This design was run with a modified .lib file in place of the original IHP SG13G2 PDK's. Gate delays, capacitances and power were changed (see the excerpt below), so these are not the results of the original IHP SG13G2. The PDK's .lef, .gds and wire RC files are unchanged.

File: src/rtl/prog_loader_pkg.sv
// rtl/prog_loader_pkg.sv - shared types and constants for the UART program loader
package prog_loader_pkg;

    typedef enum logic [2:0] {
        IDLE,
        COLLECT,
        WRITE,
        FLUSH,
        DONE
    } loader_state_t;

    localparam int WORD_BYTES     = 4;
    localparam int RX_SYNC_STAGES = 2;

    function automatic int cpb_calc(input int clk_hz, input int baud);
        return clk_hz / baud;
    endfunction

endpackage

File: src/rtl/uart_rx_core.sv
// rtl/uart_rx_core.sv - 8N1 receiver with start-bit glitch rejection
module uart_rx_core
    import prog_loader_pkg::*;
#(
    parameter int CPB = 16
) (
    input  logic       clk,
    input  logic       rst,
    input  logic       rx_i,
    output logic       byte_valid_o,
    output logic [7:0] byte_o,
    output logic       frame_err_o
);

    localparam int CW   = $clog2(CPB + 1);
    localparam int HALF = CPB / 2;

    typedef enum logic [1:0] {RX_IDLE, RX_START, RX_DATA, RX_STOP} rx_state_t;

    rx_state_t                 state;
    logic [RX_SYNC_STAGES-1:0] sync;
    logic                      rx_s;
    logic                      rx_prev;
    logic [CW-1:0]             cnt;
    logic [2:0]                bit_idx;
    logic [7:0]                shreg;

    assign rx_s = sync[RX_SYNC_STAGES-1];

    always_ff @(posedge clk or posedge rst) begin
        if (rst) begin
            sync         <= '1;
            rx_prev      <= 1'b1;
            state        <= RX_IDLE;
            cnt          <= '0;
            bit_idx      <= '0;
            shreg        <= '0;
            byte_valid_o <= 1'b0;
            byte_o       <= '0;
            frame_err_o  <= 1'b0;
        end else begin
            sync         <= {sync[RX_SYNC_STAGES-2:0], rx_i};
            rx_prev      <= rx_s;
            byte_valid_o <= 1'b0;
            frame_err_o  <= 1'b0;
            case (state)
                RX_IDLE: begin
                    if (rx_prev && !rx_s) begin
                        state <= RX_START;
                        cnt   <= '0;
                    end
                end
                RX_START: begin
                    // a line that is high again at mid start bit was only a glitch
                    if (cnt == CW'(HALF - 1)) begin
                        cnt     <= '0;
                        bit_idx <= '0;
                        state   <= rx_s ? RX_IDLE : RX_DATA;
                    end else begin
                        cnt <= cnt + 1'b1;
                    end
                end
                RX_DATA: begin
                    if (cnt == CW'(CPB - 1)) begin
                        cnt   <= '0;
                        shreg <= {rx_s, shreg[7:1]};
                        if (bit_idx == 3'd7) state <= RX_STOP;
                        else bit_idx <= bit_idx + 1'b1;
                    end else begin
                        cnt <= cnt + 1'b1;
                    end
                end
                RX_STOP: begin
                    if (cnt == CW'(CPB - 1)) begin
                        cnt   <= '0;
                        state <= RX_IDLE;
                        if (rx_s) begin
                            byte_valid_o <= 1'b1;
                            byte_o       <= shreg;
                        end else begin
                            frame_err_o <= 1'b1;
                        end
                    end else begin
                        cnt <= cnt + 1'b1;
                    end
                end
                default: state <= RX_IDLE;
            endcase
        end
    end

endmodule

File: src/rtl/uart_program_loader.sv
// rtl/uart_program_loader.sv - UART download into instruction memory; PROG_LOADER_CHECKSUM_EN adds checksum_o
module uart_program_loader
    import prog_loader_pkg::*;
#(
    parameter int          CLK_FREQ_HZ = 50_000_000,
    parameter int          BAUD_RATE   = 9600,
    parameter int          CPB         = cpb_calc(CLK_FREQ_HZ, BAUD_RATE),
    parameter logic [31:0] BASE_ADDR   = 32'h0000_0000,
    parameter int          MEM_BYTES   = 65536
) (
    input  logic        clk,
    input  logic        rst,
    input  logic        programmer_mode_i,
    input  logic        rx_i,
    output logic        mem_req_o,
    output logic [31:0] mem_addr_o,
    output logic [31:0] mem_wdata_o,
    output logic [3:0]  mem_be_o,
    input  logic        mem_gnt_i,
    output logic        cpu_hold_o,
    output logic        done_o,
    output logic [31:0] byte_count_o,
    output logic        frame_err_o,
    output logic        overrun_o,
    output logic        addr_err_o
`ifdef PROG_LOADER_CHECKSUM_EN
    ,
    output logic [31:0] checksum_o
`endif
);

    localparam logic [32:0] ADDR_LIMIT = {1'b0, BASE_ADDR} + 33'(MEM_BYTES);

    loader_state_t state;
    logic [31:0]   addr;
    logic [1:0]    idx;
    logic [31:0]   word_buf;
    logic [7:0]    buf_byte;
    logic          buf_full;
    logic          end_pend;
    logic          rx_valid;
    logic [7:0]    rx_byte;
    logic          rx_ferr;
    logic          consume;
    logic          accept;
    logic          addr_ok;

    uart_rx_core #(.CPB(CPB)) u_rx (
        .clk          (clk),
        .rst          (rst),
        .rx_i         (rx_i),
        .byte_valid_o (rx_valid),
        .byte_o       (rx_byte),
        .frame_err_o  (rx_ferr)
    );

    assign consume = (state == COLLECT) && buf_full;
    assign accept  = (state == COLLECT) || (state == WRITE);
    assign addr_ok = {1'b0, addr} < ADDR_LIMIT;

    always_ff @(posedge clk or posedge rst) begin
        if (rst) begin
            state        <= IDLE;
            addr         <= BASE_ADDR;
            idx          <= '0;
            word_buf     <= '0;
            buf_byte     <= '0;
            buf_full     <= 1'b0;
            end_pend     <= 1'b0;
            mem_req_o    <= 1'b0;
            mem_addr_o   <= '0;
            mem_wdata_o  <= '0;
            mem_be_o     <= '0;
            cpu_hold_o   <= 1'b0;
            done_o       <= 1'b0;
            byte_count_o <= '0;
            frame_err_o  <= 1'b0;
            overrun_o    <= 1'b0;
            addr_err_o   <= 1'b0;
        end else begin
            case (state)
                IDLE: begin
                    if (programmer_mode_i) begin
                        idx          <= '0;
                        word_buf     <= '0;
                        buf_full     <= 1'b0;
                        end_pend     <= 1'b0;
                        byte_count_o <= '0;
                        frame_err_o  <= 1'b0;
                        overrun_o    <= 1'b0;
                        addr_err_o   <= 1'b0;
                        addr         <= BASE_ADDR;
                        cpu_hold_o   <= 1'b1;
                        state        <= COLLECT;
                    end
                end
                COLLECT: begin
                    if (consume) begin
                        byte_count_o <= byte_count_o + 32'd1;
                        idx          <= idx + 2'd1;
                        if (idx == 2'd3) begin
                            mem_wdata_o <= {buf_byte, word_buf[23:0]};
                            mem_be_o    <= 4'hF;
                            mem_addr_o  <= addr;
                            mem_req_o   <= addr_ok;
                            if (!addr_ok) addr_err_o <= 1'b1;
                            word_buf    <= '0;
                            end_pend    <= end_pend || !programmer_mode_i;
                            state       <= WRITE;
                        end else begin
                            word_buf[{idx, 3'b000} +: 8] <= buf_byte;
                        end
                    end else if (!programmer_mode_i || end_pend) begin
                        end_pend <= 1'b0;
                        if (idx != 2'd0) begin
                            mem_wdata_o <= word_buf;
                            mem_be_o    <= (4'd1 << idx) - 4'd1;
                            mem_addr_o  <= addr;
                            mem_req_o   <= addr_ok;
                            if (!addr_ok) addr_err_o <= 1'b1;
                            word_buf    <= '0;
                            idx         <= '0;
                            state       <= FLUSH;
                        end else begin
                            done_o     <= 1'b1;
                            cpu_hold_o <= 1'b0;
                            state      <= DONE;
                        end
                    end
                end
                WRITE, FLUSH: begin
                    if (state == WRITE && !programmer_mode_i) end_pend <= 1'b1;
                    // a suppressed out-of-range write never raised mem_req_o and completes at once
                    if (!mem_req_o || mem_gnt_i) begin
                        mem_req_o <= 1'b0;
                        addr      <= addr + 32'(WORD_BYTES);
                        if (state == FLUSH ||
                            ((end_pend || !programmer_mode_i) && !buf_full)) begin
                            end_pend   <= 1'b0;
                            done_o     <= 1'b1;
                            cpu_hold_o <= 1'b0;
                            state      <= DONE;
                        end else begin
                            state <= COLLECT;
                        end
                    end
                end
                DONE: begin
                    done_o   <= 1'b0;
                    buf_full <= 1'b0;
                    state    <= IDLE;
                end
                default: state <= IDLE;
            endcase

            // holding buffer; a byte consumed this cycle frees the slot for a new arrival
            if (rx_valid && accept) begin
                if (buf_full && !consume) begin
                    overrun_o <= 1'b1;
                end else begin
                    buf_byte <= rx_byte;
                    buf_full <= 1'b1;
                end
            end else if (consume) begin
                buf_full <= 1'b0;
            end
            if (rx_ferr && accept) frame_err_o <= 1'b1;
        end
    end

`ifdef PROG_LOADER_CHECKSUM_EN
    always_ff @(posedge clk or posedge rst) begin
        if (rst) begin
            checksum_o <= '0;
        end else if (state == IDLE && programmer_mode_i) begin
            checksum_o <= '0;
        end else if ((state == WRITE || state == FLUSH) && mem_req_o && mem_gnt_i) begin
            checksum_o <= checksum_o + mem_wdata_o;
        end
    end
`endif

endmodule
File: config.mk
export PLATFORM = ihp-sg13g2
export DESIGN_NAME = uart_program_loader
export DESIGN_NICKNAME = d
export VERILOG_FILES = /design/src/rtl/prog_loader_pkg.sv /design/src/rtl/uart_rx_core.sv /design/src/rtl/uart_program_loader.sv
export SDC_FILE = /design/constraint.sdc
export NUM_CORES = 1
export LEC_CHECK = 0
export BUFFER_PORTS_ARGS = -buffer_cell sg13g2_buf_2
export CAP_MARGIN = 20
export CORE_ASPECT_RATIO = 2
export CORE_MARGIN = 25
export CORE_UTILIZATION = 53
export CTS_CLUSTER_DIAMETER = 50
export CTS_CLUSTER_SIZE = 6
export DETAILED_ROUTE_END_ITERATION = 6
export LIB_FILES = /design/modified/sg13g2_stdcell_typ_1p20V_25C.lib
export PLACE_DENSITY = 0.79
export SYNTH_ARGS = -nofsm -noshare
export SYNTH_HDL_FRONTEND = slang
export SYNTH_SLANG_ARGS = --single-unit
File: constraint.sdc
create_clock -name clk -period 3.1 [get_ports clk]
set_input_delay 0.465 -clock clk [delete_from_list [all_inputs] [get_ports clk]]
set_output_delay 0.465 -clock clk [all_outputs]
set_load 0.02 [all_outputs]
File: ihp-sg13g2_excerpts/config.mk
# From ihp-sg13g2/config.mk (excerpt)
# The design's config.mk overrides what is set with ?=.
export DONT_USE_CELLS += \
sg13g2_lgcp_1 \
sg13g2_sighold \
sg13g2_slgcp_1 \
sg13g2_dfrbp_2
export IO_PLACER_V ?= Metal2
export IO_PLACER_H ?= Metal3
export MIN_ROUTING_LAYER    ?= Metal2
export MAX_ROUTING_LAYER    ?= Metal5
File: ihp-sg13g2_excerpts/tech.lef
# From ihp-sg13g2/lef/sg13g2_tech.lef (excerpt)
LAYER Metal2
  TYPE ROUTING ;
  DIRECTION VERTICAL ;
  PITCH 0.48 ;
  WIDTH 0.20 ;
END Metal2
LAYER Metal3
  TYPE ROUTING ;
  DIRECTION HORIZONTAL ;
  PITCH 0.42 ;
  WIDTH 0.20 ;
END Metal3
LAYER Metal4
  TYPE ROUTING ;
  DIRECTION VERTICAL ;
  PITCH 0.48 ;
  WIDTH 0.20 ;
END Metal4
LAYER Metal5
  TYPE ROUTING ;
  DIRECTION HORIZONTAL ;
  PITCH 0.42 ;
  WIDTH 0.20 ;
END Metal5
# From ihp-sg13g2/lef/sg13g2_stdcell.lef (excerpt)
SITE CoreSite
  CLASS CORE ;
  SIZE 0.48 BY 3.78 ;
END CoreSite
File: ihp-sg13g2_excerpts/setRC.tcl
# From ihp-sg13g2/setRC.tcl (excerpt)
# Resistance in kohm and capacitance in pF, per um of wire. Final timing uses extracted values instead.
set_layer_rc -layer Metal2 -resistance 2.53519E-03 -capacitance 1.69121E-04
set_layer_rc -layer Metal3 -resistance 1.54329E-03 -capacitance 1.82832E-04
set_layer_rc -layer Metal4 -resistance 6.31424E-04 -capacitance 1.66454E-04
set_layer_rc -layer Metal5 -resistance 6.84051E-04 -capacitance 8.57431E-05
set_wire_rc -signal -resistance 2.07259E-03 -capacitance 1.73072E-04
set_wire_rc -clock -resistance 2.48603E-03 -capacitance 1.44812E-04
File: ihp-sg13g2_excerpts/modified/cells.lib
/* modified .lib: these are not the original PDK's values */
/* An excerpt, not the whole library; the values are the modified ones that the flow read. It holds,
   for a selection of cell families, the type with the most total area after synthesis of the first
   run. Some cells of the worst setup path after layout of the first run are included. Some of that
   path's arcs have their delay table, with only the index points near the path's slews and loads.
   Of an arc's conditions, only those that set its delay on the path are kept. The other tables are
   samples, cut to their first index points. Other cells, attributes and tables are omitted. */
/* /design/modified/sg13g2_stdcell_typ_1p20V_25C.lib (modified) */
library (sg13g2_stdcell_typ_1p20V_25C) {
  delay_model : table_lookup;
  capacitive_load_unit (1,pf);
  leakage_power_unit : "1pW";
  time_unit : "1ns";
  voltage_unit : "1V";
  nom_voltage : 1.2;
  power_lut_template (POWER_7x7ds1) {
    variable_1 : input_transition_time;
    variable_2 : total_output_net_capacitance;
  }
  lu_table_template (TIMING_DELAY_7x7ds1) {
    variable_1 : input_net_transition;
    variable_2 : total_output_net_capacitance;
  }
  power_lut_template (passive_POWER_7x1ds1) {
    variable_1 : input_transition_time;
  }
  cell (sg13g2_a21o_1) {
    area : 12.7008;
    cell_leakage_power : 375.162;
    pin (X) {
      direction : "output";
      function : "((A1*A2)+B1)";
      max_capacitance : 0.3;
      timing () {
        related_pin : "A1";
        timing_sense : positive_unate;
        timing_type : combinational;
        cell_rise (TIMING_DELAY_7x7ds1) {
          index_1 ("0.0186, 0.0966");
          index_2 ("0.001, 0.0234");
          values ( \
            "0.0694611, 0.130256", \
            "0.100313, 0.161215" \
          );
        }
      }
    }
    pin (A1) {
      direction : "input";
      capacitance : 0.00236429;
    }
    pin (A2) {
      direction : "input";
      capacitance : 0.00244239;
    }
    pin (B1) {
      direction : "input";
      capacitance : 0.00228952;
    }
  }
  cell (sg13g2_and2_1) {
    area : 9.072;
    cell_leakage_power : 161.004;
    pin (X) {
      direction : "output";
      function : "(A*B)";
      max_capacitance : 0.3;
      timing () {
        related_pin : "A";
        timing_sense : positive_unate;
        timing_type : combinational;
        cell_rise (TIMING_DELAY_7x7ds1) {
          index_1 ("0.0186, 0.0966");
          index_2 ("0.001, 0.0234");
          values ( \
            "0.0397785, 0.0810492", \
            "0.0590923, 0.100947" \
          );
        }
      }
    }
    pin (A) {
      direction : "input";
      capacitance : 0.0020849;
    }
    pin (B) {
      direction : "input";
      capacitance : 0.00207962;
    }
  }
  cell (sg13g2_buf_1) {
    area : 7.2576;
    cell_leakage_power : 219.531;
    pin (X) {
      direction : "output";
      function : "A";
      max_capacitance : 0.3;
      timing () {
        related_pin : "A";
        timing_sense : positive_unate;
        timing_type : combinational;
        cell_fall (TIMING_DELAY_7x7ds1) {
          index_1 ("0.0186, 0.0966, 0.174, 0.3294");
          index_2 ("0.0234, 0.039, 0.0648");
          values ( \
            "0.0852339, 0.112791, 0.158133", \
            "0.112287, 0.139897, 0.185275", \
            "0.129137, 0.156832, 0.202331", \
            "0.153725, 0.181346, 0.226895" \
          );
        }
      }
    }
    pin (A) {
      direction : "input";
      capacitance : 0.00217285;
    }
  }
  cell (sg13g2_dfrbpq_1) {
    area : 48.9888;
    cell_leakage_power : 811.72;
    pin (Q) {
      direction : "output";
      function : "IQ";
      max_capacitance : 0.3;
      timing () {
        related_pin : "CLK";
        timing_sense : non_unate;
        timing_type : rising_edge;
        cell_fall (TIMING_DELAY_7x7ds1) {
          index_1 ("0.0186, 0.0966");
          index_2 ("0.0234, 0.039, 0.0648");
          values ( \
            "0.154747, 0.180361, 0.222636", \
            "0.182671, 0.208386, 0.250639" \
          );
        }
      }
    }
    pin (CLK) {
      direction : "input";
      capacitance : 0.00288047;
      internal_power () {
        rise_power (passive_POWER_7x1ds1) {
          index_1 ("0.0186, 0.0966, 0.174");
          values ( \
            "0.0119305, 0.0115133, 0.0115419" \
          );
        }
      }
    }
    pin (D) {
      direction : "input";
      capacitance : 0.0014764;
    }
    pin (RESET_B) {
      direction : "input";
      capacitance : 0.00529013;
    }
    ff (IQ,IQN) {
      clear : "RESET_B'";
      clocked_on : "CLK";
      next_state : "D";
    }
  }
  cell (sg13g2_inv_1) {
    area : 5.4432;
    cell_leakage_power : 138.607;
    pin (Y) {
      direction : "output";
      function : "!(A)";
      max_capacitance : 0.3;
      timing () {
        related_pin : "A";
        timing_sense : negative_unate;
        timing_type : combinational;
        cell_rise (TIMING_DELAY_7x7ds1) {
          index_1 ("0.0186, 0.0966");
          index_2 ("0.001, 0.0234");
          values ( \
            "0.0146009, 0.0602768", \
            "0.0282817, 0.0904391" \
          );
        }
      }
    }
    pin (A) {
      direction : "input";
      capacitance : 0.00344094;
    }
  }
  cell (sg13g2_mux2_1) {
    area : 18.144;
    cell_leakage_power : 381.825;
    pin (X) {
      direction : "output";
      function : "(!S*A0)+(S*A1)";
      max_capacitance : 0.3;
      timing () {
        related_pin : "S";
        timing_sense : negative_unate;
        timing_type : combinational;
        when : "(A0 * !A1)";
        cell_rise (TIMING_DELAY_7x7ds1) {
          index_1 ("0.0186, 0.0966");
          index_2 ("0.001, 0.0234");
          values ( \
            "0.107473, 0.171868", \
            "0.138443, 0.202934" \
          );
        }
      }
      internal_power () {
        related_pin : "S";
        rise_power (POWER_7x7ds1) {
          index_1 ("0.0186, 0.0966");
          index_2 ("0.001, 0.0234");
          values ( \
            "0.00735218, 0.00766047", \
            "0.0072782, 0.00757085" \
          );
        }
      }
    }
    pin (A0) {
      direction : "input";
      capacitance : 0.00319763;
    }
    pin (A1) {
      direction : "input";
      capacitance : 0.0033173;
    }
    pin (S) {
      direction : "input";
      capacitance : 0.00580786;
    }
  }
  cell (sg13g2_nand2_1) {
    area : 7.2576;
    cell_leakage_power : 148.679;
    pin (Y) {
      direction : "output";
      function : "!(A*B)";
      max_capacitance : 0.3;
    }
    pin (A) {
      direction : "input";
      capacitance : 0.00251076;
    }
    pin (B) {
      direction : "input";
      capacitance : 0.00259096;
    }
  }
  cell (sg13g2_nand3b_1) {
    area : 12.7008;
    pin (Y) {
      direction : "output";
      function : "!(!A_N*B*C)";
      max_capacitance : 0.3;
      timing () {
        related_pin : "C";
        timing_sense : negative_unate;
        timing_type : combinational;
        cell_fall (TIMING_DELAY_7x7ds1) {
          index_1 ("0.0186, 0.0966, 0.174");
          index_2 ("0.0234, 0.039, 0.0648");
          values ( \
            "0.133491, 0.196878, 0.301706", \
            "0.154327, 0.218053, 0.323024", \
            "0.172059, 0.236615, 0.341846" \
          );
        }
      }
    }
    pin (A_N) {
      direction : "input";
      capacitance : 0.00193363;
    }
    pin (B) {
      direction : "input";
      capacitance : 0.00258659;
    }
    pin (C) {
      direction : "input";
      capacitance : 0.00260116;
    }
  }
  cell (sg13g2_nor2_1) {
    area : 7.2576;
    cell_leakage_power : 117.751;
    pin (Y) {
      direction : "output";
      function : "!(A+B)";
      max_capacitance : 0.3;
      timing () {
        related_pin : "B";
        timing_sense : negative_unate;
        timing_type : combinational;
        cell_rise (TIMING_DELAY_7x7ds1) {
          index_1 ("0.0186, 0.0966, 0.174");
          index_2 ("0.001, 0.0234");
          values ( \
            "0.0276461, 0.13095", \
            "0.0454883, 0.158487", \
            "0.0551259, 0.18443" \
          );
        }
      }
    }
    pin (A) {
      direction : "input";
      capacitance : 0.00346638;
    }
    pin (B) {
      direction : "input";
      capacitance : 0.00332773;
    }
  }
  cell (sg13g2_o21ai_1) {
    area : 9.072;
    cell_leakage_power : 176.03;
    pin (Y) {
      direction : "output";
      function : "!((A1+A2)*B1)";
      max_capacitance : 0.3;
      timing () {
        related_pin : "A1";
        timing_sense : negative_unate;
        timing_type : combinational;
        cell_rise (TIMING_DELAY_7x7ds1) {
          index_1 ("0.0186, 0.0966");
          index_2 ("0.001, 0.0234");
          values ( \
            "0.0474575, 0.158775", \
            "0.0676973, 0.181783" \
          );
        }
      }
      internal_power () {
        related_pin : "B1";
        rise_power (POWER_7x7ds1) {
          index_1 ("0.0186, 0.0966, 0.174");
          index_2 ("0.001, 0.0234");
          values ( \
            "0.00177792, 0.00231708", \
            "0.00161691, 0.00206929", \
            "0.00177258, 0.00191743" \
          );
        }
      }
    }
    pin (A1) {
      direction : "input";
      capacitance : 0.0032704;
    }
    pin (A2) {
      direction : "input";
      capacitance : 0.00324038;
    }
    pin (B1) {
      direction : "input";
      capacitance : 0.00311334;
    }
  }
  cell (sg13g2_or2_1) {
    area : 9.072;
    pin (X) {
      direction : "output";
      function : "(A+B)";
      max_capacitance : 0.3;
      timing () {
        related_pin : "A";
        timing_sense : positive_unate;
        timing_type : combinational;
        cell_fall (TIMING_DELAY_7x7ds1) {
          index_1 ("0.0186, 0.0966, 0.174");
          index_2 ("0.001, 0.0234");
          values ( \
            "0.0908737, 0.154228", \
            "0.119646, 0.183807", \
            "0.139743, 0.205553" \
          );
        }
      }
    }
    pin (A) {
      direction : "input";
      capacitance : 0.00278969;
    }
    pin (B) {
      direction : "input";
      capacitance : 0.00259575;
    }
  }
  cell (sg13g2_or4_1) {
    area : 14.5152;
    cell_leakage_power : 250.7;
    pin (X) {
      direction : "output";
      function : "(A+B+C+D)";
      max_capacitance : 0.3;
    }
    pin (A) {
      direction : "input";
      capacitance : 0.00292427;
    }
    pin (B) {
      direction : "input";
      capacitance : 0.00282178;
    }
    pin (C) {
      direction : "input";
      capacitance : 0.00278476;
    }
    pin (D) {
      direction : "input";
      capacitance : 0.00269199;
    }
  }
  cell (sg13g2_tielo) {
    area : 7.2576;
    cell_leakage_power : 72.8885;
    pin (L_LO) {
      direction : "output";
      function : "0";
    }
  }
  cell (sg13g2_xnor2_1) {
    area : 14.5152;
    cell_leakage_power : 297.994;
    pin (Y) {
      direction : "output";
      function : "!(A^B)";
      max_capacitance : 0.3;
      timing () {
        related_pin : "A";
        timing_sense : non_unate;
        timing_type : combinational;
        cell_rise (TIMING_DELAY_7x7ds1) {
          index_1 ("0.0186, 0.0966, 0.174");
          index_2 ("0.001, 0.0234, 0.039");
          values ( \
            "0.0375333, 0.128626, 0.190679", \
            "0.0565371, 0.150822, 0.213127", \
            "0.0683426, 0.169993, 0.232836" \
          );
        }
      }
    }
    pin (A) {
      direction : "input";
      capacitance : 0.00539692;
    }
    pin (B) {
      direction : "input";
      capacitance : 0.00488478;
    }
  }
}
Results with the modified .lib:
# --- Cells and area after synthesis of the first run, for the excerpt's cell types ---
synth_cells_by_type:
  columns: ["lib_cell", "count", "area_um2"]
  rows:
  - ["dfrbpq_1", 212, 10385.6]
  - ["mux2_1", 73, 1324.5]
  - ["o21ai_1", 109, 988.8]
  - ["nand2_1", 80, 580.6]
  - ["a21o_1", 40, 508.0]
  - ["buf_1", 67, 486.3]
  - ["nor2_1", 51, 370.1]
  - ["and2_1", 31, 281.2]
  - ["inv_1", 40, 217.7]
  - ["xnor2_1", 10, 145.2]
  - ["nand3b_1", 7, 88.9]
  - ["or4_1", 6, 87.1]
  - ["or2_1", 8, 72.6]
  - ["tielo", 1, 7.3]
  - ["types not in the excerpt (19)", 290, 3085.8]
  - ["all cells", 1025, 18629.7]

# --- Cell delays on the worst setup path of the routed design of the first run ---
# Extracted parasitics: loads include the wires, and delays are computed at the effective capacitance, not at the whole load.
layout_launch:
  path_kind: "flip-flop to flip-flop"
  launch_clk_at_ns: 0.2192
layout_path_arcs:
  columns: ["lib_cell", "pins", "edges", "wire_delay_in_ns", "input_slew_ns", "load_cap_pF", "arc_delay_ns", "out_arrival_ns"]
  rows:
  - ["dfrbpq_1", "CLK to Q", "rise to fall", 0.0000, 0.0187, 0.0309, 0.1669, 0.3861]
  - ["buf_1", "A to X", "fall to fall", 0.0004, 0.0741, 0.0270, 0.1108, 0.4972]
  - ["or2_1", "A to X", "fall to fall", 0.0001, 0.0710, 0.0088, 0.1323, 0.6296]
  - ["nor2_1", "B to Y", "fall to rise", 0.0001, 0.0434, 0.0178, 0.1127, 0.7424]
  - ["nand3b_1", "C to Y", "rise to fall", 0.0003, 0.1259, 0.0285, 0.1814, 0.9241]
  - ["buf_1", "A to X", "fall to fall", 0.0003, 0.1730, 0.0361, 0.1509, 1.0752]
  - ["buf_1", "A to X", "fall to fall", 0.0009, 0.0934, 0.0370, 0.1351, 1.2113]
  - ["buf_1", "A to X", "fall to fall", 0.0003, 0.0949, 0.0384, 0.1379, 1.3495]
  - ["buf_1", "A to X", "fall to fall", 0.0006, 0.0982, 0.0364, 0.1353, 1.4854]
  - ["mux2_1", "S to X", "fall to rise", 0.0003, 0.0934, 0.0019, 0.1397, 1.6254]
layout_capture:
  arrival_ns: 1.6254
  required_time_ns: 3.2315
  path_slack_ns: 1.6060

Results with the modified .lib:
==> impl_metrics.toml, run 1 <==
[status]
status = "complete, no violations"

[global_routing]
grt_max_degree = 9
grt_util_metal2_pct = 22.0
grt_overflow = 0
gr_peak_layer = "Metal2"
gr-usage-metal3_pct = 10.4
antenna_found_initial = 0
first_global_vias = 7600
track_usage_pct = 7.82
grt_first_pass_wirelength_um = 52800
gr-usage-metal4_pct = 0.312

[floorplanning]
core_region_area_um2 = 34400
die_area_um2 = 57500
io-pin-count = 111
number_of_placement_rows = 69
die-height_um = 315
starting_utilization_of_the_core_area_pct = 54.1
n_tap_cell = 0
horizontal_die_dimension_um = 183

[cells_and_area]
final_common_cell = "dfrbpq_1"
syn_to_final_growth_pct = 14.7
fraction_of_final_layout_cells_sized_beyond_drive_strength_1_pct = 14.4
antenna-diode-count = 0
numnets_final = 1172
num-fill-cells = 1658
layout.cells.most_common_list = "212 x dfrbpq_1, 109 x o21ai_1, 108 x buf_2, 88 x buf_1, 80 x nand2_1"

[logic_synthesis]
ys.warnings.count = 1
synth-seq-cells = 212
post_synth_top_area_share_pct = 55.7
synthCells = 1025
synth_area_leader_cell = "dfrbpq_1"
netlist_area_before_placement_um2 = 18600
synth_seq_area_share_pct = 55.7
syn-mean-instance-area_um2 = 18.2
synth_area_leaders = "dfrbpq_1 56%, mux2_1 7.1%, o21ai_1 5.3%"
netlist-cell-type-count = 33

[route]
via_per_inst = 6.66
drt_iter0_drc = 530
route.antenna.remaining_nets = 0
detailedRoute.firstPassIterationCount = 5
wl_per_cell_um = 28.7
remaining_drc_errors = 0
detail_route.wirelength_um = 33600
vias = 7787

[worst_setup_path]
timing.critical_path.cells = "buf_1 -> or2_1 -> nor2_1 -> nand3b_1 -> buf_1 -> buf_1 -> buf_1 -> buf_1 -> mux2_1"
cp_slowest_cell = "nand3b_1"
cp_data_required_time_ns = 3.23
r2r-start = "state[1]"
cp_common_cell = "buf_1"
crit_start = "state[1]"
timing.critical_path.from_type = "flop"
cp_slowest_stage_delay_ns = 0.18
timing.critical_path.to_type = "flop"
path_class = "reg2reg"
worst_path_maximum_fanout = 8
critPathArrivalTime_ns = 1.63

[cts]
number_of_hold_buffers_added_after_cts = 0
root_buffer = "buf_8"
cts.path.max_buffers = 3
clock_sink_count = 212
post_cts_resized = 0
post_cts_clock_slew_at_the_launch_and_capture_registers_of_the_worst_setup_and_hold_paths_ns = 0.02
cts_tree = "built"
cts.htree.levels = 3
clk-insertion-delay-late_ns = 0.22
cts.repair_timing.setup_buffer_count = 0
cts_buffers = 45

[timing]
slew_viol_final = 0
timing.clock.skew_ns = 0.00540
period_minus_slack_ns = 1.49
worst_slew_pin_slew_ns = 0.597
slew_headroom_pct = 76.2
fanout_violations = 0
setup_viol = 0
fmaxAchievable_mhz = 669
timing.final.hold_violations = 0
rsz0062_at_grt = "no"
finalSetupTns_ns = 0
post-route-period-util_pct = 48.2
whs_ns = 0.139

[worst_hold_path]
hold_class = "reg2reg"
worst_hold_startpoint = "u_rx.sync[0]"

[power]
worst_ir_drop_vdd_mv = 5.40
finalPower_mw = 7.68
cellPowerDensity_nw_per_um2 = 360
leakage_nw = 1360

[placement]
dp.final_hpwl_um = 25200
gp_routability_congestion = 0.519
port_buffers = 108

[job]
cap_viol_max_count = 0
## cell families after synthesis
family / count (synthesis) / synth area share (%)
XOR/XNOR: 18 / 1.40
flip-flops: 212 / 55.7
AND/OR/NAND/NOR: 365 / 18.0
multiplexers: 73 / 7.11
buffers and inverters: 142 / 6.13
other: 1 / 0.0390
AO/OA/AOI/OAI: 214 / 11.5
## final timing paths
check / endpoint / slack, ns / cells after the start
setup / recovery: mem_wdata_o[2] / 1.61 / 9
hold reg to reg: u_rx.sync[1] / 0.14 / 0
setup reg to reg: mem_wdata_o[2] / 1.61 / 9
min in group asynchronous: byte_count_o[11] / 0.45 / 2
hold / removal: u_rx.sync[1] / 0.14 / 0
max in group asynchronous: mem_addr_o[15] / 1.85 / 6
## metal layers
layer   up-vias  routed length, um
Metal3      185              13300
Metal5        -                  4
Metal4        2               1180
Metal1     3999                  -
Metal2     3601              19200
## registers in the layout, summed over array words and instances (netlist names), 2 cells and up
register / cells
mem_wdata_o: 32
mem_addr_o: 30
u_rx.byte_o: 8
u_rx.sync: 2
word_buf: 24
idx: 2
state: 3
mem_be_o: 4
u_rx.bit_idx: 3
addr: 30
u_rx.state: 2
byte_count_o: 32
u_rx.shreg: 8
u_rx.cnt: 13
buf_byte: 8
## cell usage after synthesis
master	count
a21oi_1	44
or4_1	6
nand4_1	28
nand2b_1	21
nor4_2	6
nor3_1	24
a22oi_1	14
a221oi_1	6
nand3b_1	7
buf_4	6
nand3_1	49
inv_1	40
and4_1	7
xor2_1	8
o21ai_1	109
a21oi_2	1
nor2b_1	26
xnor2_1	10
and2_1	31
buf_2	23
nand2_1	80
buf_8	6
nor2_2	1
nor3_2	2
or2_1	8
a21o_1	40
dfrbpq_1	212
and3_1	8
mux2_1	73
tielo	1
buf_1	67
nor4_1	10
nor2_1	51
## stage by stage
step	utilization, %	std cells	setup WS [ns]	instance area [um2]
after global placement	56.2	1120	1.46	19300
after floorplan	-	1026	1.19	18600
after CTS	62.1	1170	1.61	21400
after detailed placement	56.2	1120	1.44	19300
after global routing	62.1	1170	1.48	21400
final	62.1	1170	1.61	21400
## final cells by class
cell class                 count  area (um2)  area share [%]
timing repair buffer         196        1620            7.57
clock buffer                  49        2030            9.48
inverter                      40         220            1.03
clock inverter                 1        10.9          0.0509
multi-input combinational    670        7100            33.2
tie                            2        14.5          0.0679
sequential                   212       10400            48.6
## power by group
group / internal, mW / switching, mW
clock: 2.19 / 0.896
combinational: 0.129 / 0.311
sequential: 4.10 / 0.0593
## critical path: cells and delay by family (launching register included)
| family | cells | cell delay, ns |
|---|---|---|
| buffers and inverters | 5 | 0.68 |
| AND/OR/NAND/NOR | 3 | 0.42 |
| flip-flops | 1 | 0.17 |
| multiplexers | 1 | 0.14 |
Power figures use the tool's default switching activity.
==> inputs of run 2 (changes only) <==
ABC_AREA = 1   (was default)
CORE_UTILIZATION = 55   (was 53)
PLACE_DENSITY = 0.8   (was 0.79)
clock period = 1.6 ns   (was 3.1 ns; I/O delays follow)
Results with the modified .lib:
==> run 2 against run 1 <==
Effect of this change:
- combinational power grew to 5.6 times the previous value
- sequential power is 110% higher
- clock-buffer cell count stayed put
- sequential cell count stayed put
- clock skew is 0.0032 ns higher
- clock power up 93%
- critical endpoint is now byte_count_o[28]
- largest power group unchanged
==> impl_metrics.toml, run 2 <==
[worst_setup_path]
cp_common_cell = "nor2b_2"
timing.critical_path.cells = "nand3_1 -> nor2b_2 -> nand4_1 -> buf_4 -> nor2b_2 -> nand4_1 -> nor2b_2 -> nand4_1 -> nor2b_2 -> nand4_1 -> nor2b_2 -> nand4_1 -> nor2b_2 -> nand2_2 -> o21ai_1 -> inv_1 -> a21oi_2"
r2r-start = "byte_count_o[0]"
crit_family = "simple AND/OR/NAND/NOR gates"
timing.critical_path.to_type = "flop"
critPathArrivalTime_ns = 1.65
cp_data_required_time_ns = 1.72
path_class = "reg2reg"
cp_slowest_cell = "dfrbpq_2"
crit_start = "byte_count_o[0]"
cp_slowest_stage_delay_ns = 0.14
timing.critical_path.from_type = "flop"
worst_path_maximum_fanout = 4
worstPathBufferInverterCount = 2

[logic_synthesis]
ys.warnings.count = 1
post-synth-top-count-cell = "nand2_1"
synth-seq-cells = 212
netlist_area_before_placement_um2 = 17100
synthTopCellsByCount = "227 x nand2_1, 212 x dfrbpq_1, 163 x inv_1"
syn-mean-instance-area_um2 = 16.6
synth_area_leader_cell = "dfrbpq_1"
netlist-cell-type-count = 28
synth_seq_area_share_pct = 60.7
synthCells = 1032
post_synth_top_area_share_pct = 60.7
ys_dominant_reg_cell = "dfrbpq_1"
synth_area_leaders = "dfrbpq_1 61%, nand2_1 9.6%, o21ai_1 8.0%"

[timing]
slew_headroom_pct = 87.0
fanout_violations = 0
setup_viol = 0
fmaxAchievable_mhz = 655
post-route-period-util_pct = 95.4
timing.final.hold_violations = 0
rsz0062_at_grt = "yes"
worst_slew_pin_slew_ns = 0.326
period_minus_slack_ns = 1.53
slew_viol_final = 0
timing.clock.skew_ns = 0.00859
finalSetupTns_ns = 0

[job]
cap_viol_max_count = 0

[cells_and_area]
largestRegisters = "byte_count_o: 32 flops, mem_wdata_o: 32 flops"
final_common_cell = "nand2_1"
fraction_of_final_layout_cells_sized_beyond_drive_strength_1_pct = 14.8
layout.cell_area.non_filler_um2 = 20700
num-fill-cells = 1367
antenna-diode-count = 0
numnets_final = 1256
layout.cells.most_common_list = "225 x nand2_1, 210 x dfrbpq_1, 162 x inv_1, 151 x o21ai_1, 114 x buf_2"
syn_to_final_growth_pct = 20.7

[floorplanning]
n_tap_cell = 0
starting_utilization_of_the_core_area_pct = 56.1
io-pin-count = 111
core_region_area_um2 = 30500
number_of_placement_rows = 65
die-height_um = 300
die_area_um2 = 52300
horizontal_die_dimension_um = 175

[route]
detail_route.wirelength_um = 32100
wl_per_cell_um = 25.6
detailedRoute.firstPassIterationCount = 4
remaining_drc_errors = 0
vias = 7667
via_per_inst = 6.11
drt_iter0_drc = 388
route.antenna.remaining_nets = 0

[placement]
place_area_um2 = 18500
dp.final_hpwl_um = 24400
gp_routability_congestion = 0.525
port_buffers = 108

[cts]
number_of_hold_buffers_added_after_cts = 0
cts_tree = "built"
cts.htree.levels = 3
cts_buffers = 45
clk-insertion-delay-late_ns = 0.22
post_cts_clock_slew_at_the_launch_and_capture_registers_of_the_worst_setup_and_hold_paths_ns = 0.02
root_buffer = "buf_8"
cts.path.max_buffers = 3
clock_sink_count = 212

[status]
status = "complete, no violations"

[global_routing]
first_global_vias = 7308
antenna_found_initial = 0
track_usage_pct = 8.01
grt_overflow = 0
grt_first_pass_wirelength_um = 49300
grt_max_degree = 9

[worst_hold_path]
hold_class = "in2reg"
worst_hold_startpoint = "rx_i"

[power]
share_seq_of_total_power_pct = 51.1
switching_power_mw = 3.63
netSwitchingFraction_pct = 21.1
power_frac_comb_pct = 14.3
leakage_nw = 1110
cellPowerDensity_nw_per_um2 = 831
share_clk_of_total_power_pct = 34.7
power.internal_mw = 13.5
worst_ir_drop_vdd_mv = 15.3
## run 2: what timing repair did
item	4_1_cts	5_1_grt
setup buffers	3	13
endpoints found under the hold margin	0	0
pin swaps	0	2
resized for setup	0	7
endpoints found under the setup margin	3	11
## run 2: final cells by class
type / count / area, um2 / share of cell area, %
sequential: 212 / 10400 / 50.3
timing repair buffer: 207 / 1730 / 8.39
tie: 2 / 14.5 / 0.0702
inverter: 164 / 904 / 4.37
clock inverter: 1 / 10.9 / 0.0527
clock buffer: 49 / 2030 / 9.81
multi-input combinational: 619 / 5580 / 27.0
## run 2: power by group through the flow
stage | combinational, mW | clock, mW | sequential (mW)
after floorplan | 1.43 | 0 | 8.93
after detailed placement | 2.44 | 0 | 8.82
after global routing | 2.72 | 6.18 | 8.81
after global placement | 2.38 | 0 | 8.80
final | 2.45 | 5.96 | 8.77
after CTS | 2.46 | 5.98 | 8.77
## run 2: final timing paths
check	endpoint	slack, ns	depth (start not counted)
setup / recovery	byte_count_o[28]	0.07	17
hold / removal	u_rx.sync[0]	0.10	2
setup reg to reg	byte_count_o[28]	0.07	17
hold reg to reg	u_rx.sync[1]	0.14	0
max in group asynchronous	byte_count_o[19]	0.92	5
min in group asynchronous	u_rx.sync[1]	0.28	3
## run 2: stage by stage
| stage | std cells | hold slack [ns] | utilization (%) | worst slack (ns) | power (mW) |
|---|---|---|---|---|---|
| finish | 1254 | 0.105 | 67.6 | 0.0729 | 17.2 |
| global route | 1254 | 0.0768 | 67.6 | -0.0703 | 17.7 |
| CTS | 1241 | 0.0882 | 67.2 | 0.0273 | 17.2 |
| detailed placement | 1188 | 0.135 | 60.5 | -0.0114 | 11.3 |
| global placement | 1188 | 0.136 | 60.5 | 0.0782 | 11.2 |
| floorplan | 1033 | 0.135 | - | 0.129 | 10.4 |
## run 2: kinds of logic (layout without fill, tap and decap cells)
kind of cell | count (synthesis) | in the layout | synth area share (%)
compound gates | 188 | 188 | 10.2
xor+xnor | 5 | 5 | 0.424
buf+inv | 200 | 421 | 6.77
flops | 212 | 212 | 60.7
mux | 31 | 31 | 3.29
other cells | 1 | 2 | 0.0424
simple gates | 395 | 395 | 18.6
## run 2: layer usage
metal	part of all wire, %	track usage (%)	vias up	wire (um)
Metal1	-	-	3965	-
Metal2	59	23.2	3471	18900
Metal3	36	10.1	228	11700
Metal4	4.6	0.341	3	1480
Metal5	0.097	0	-	31
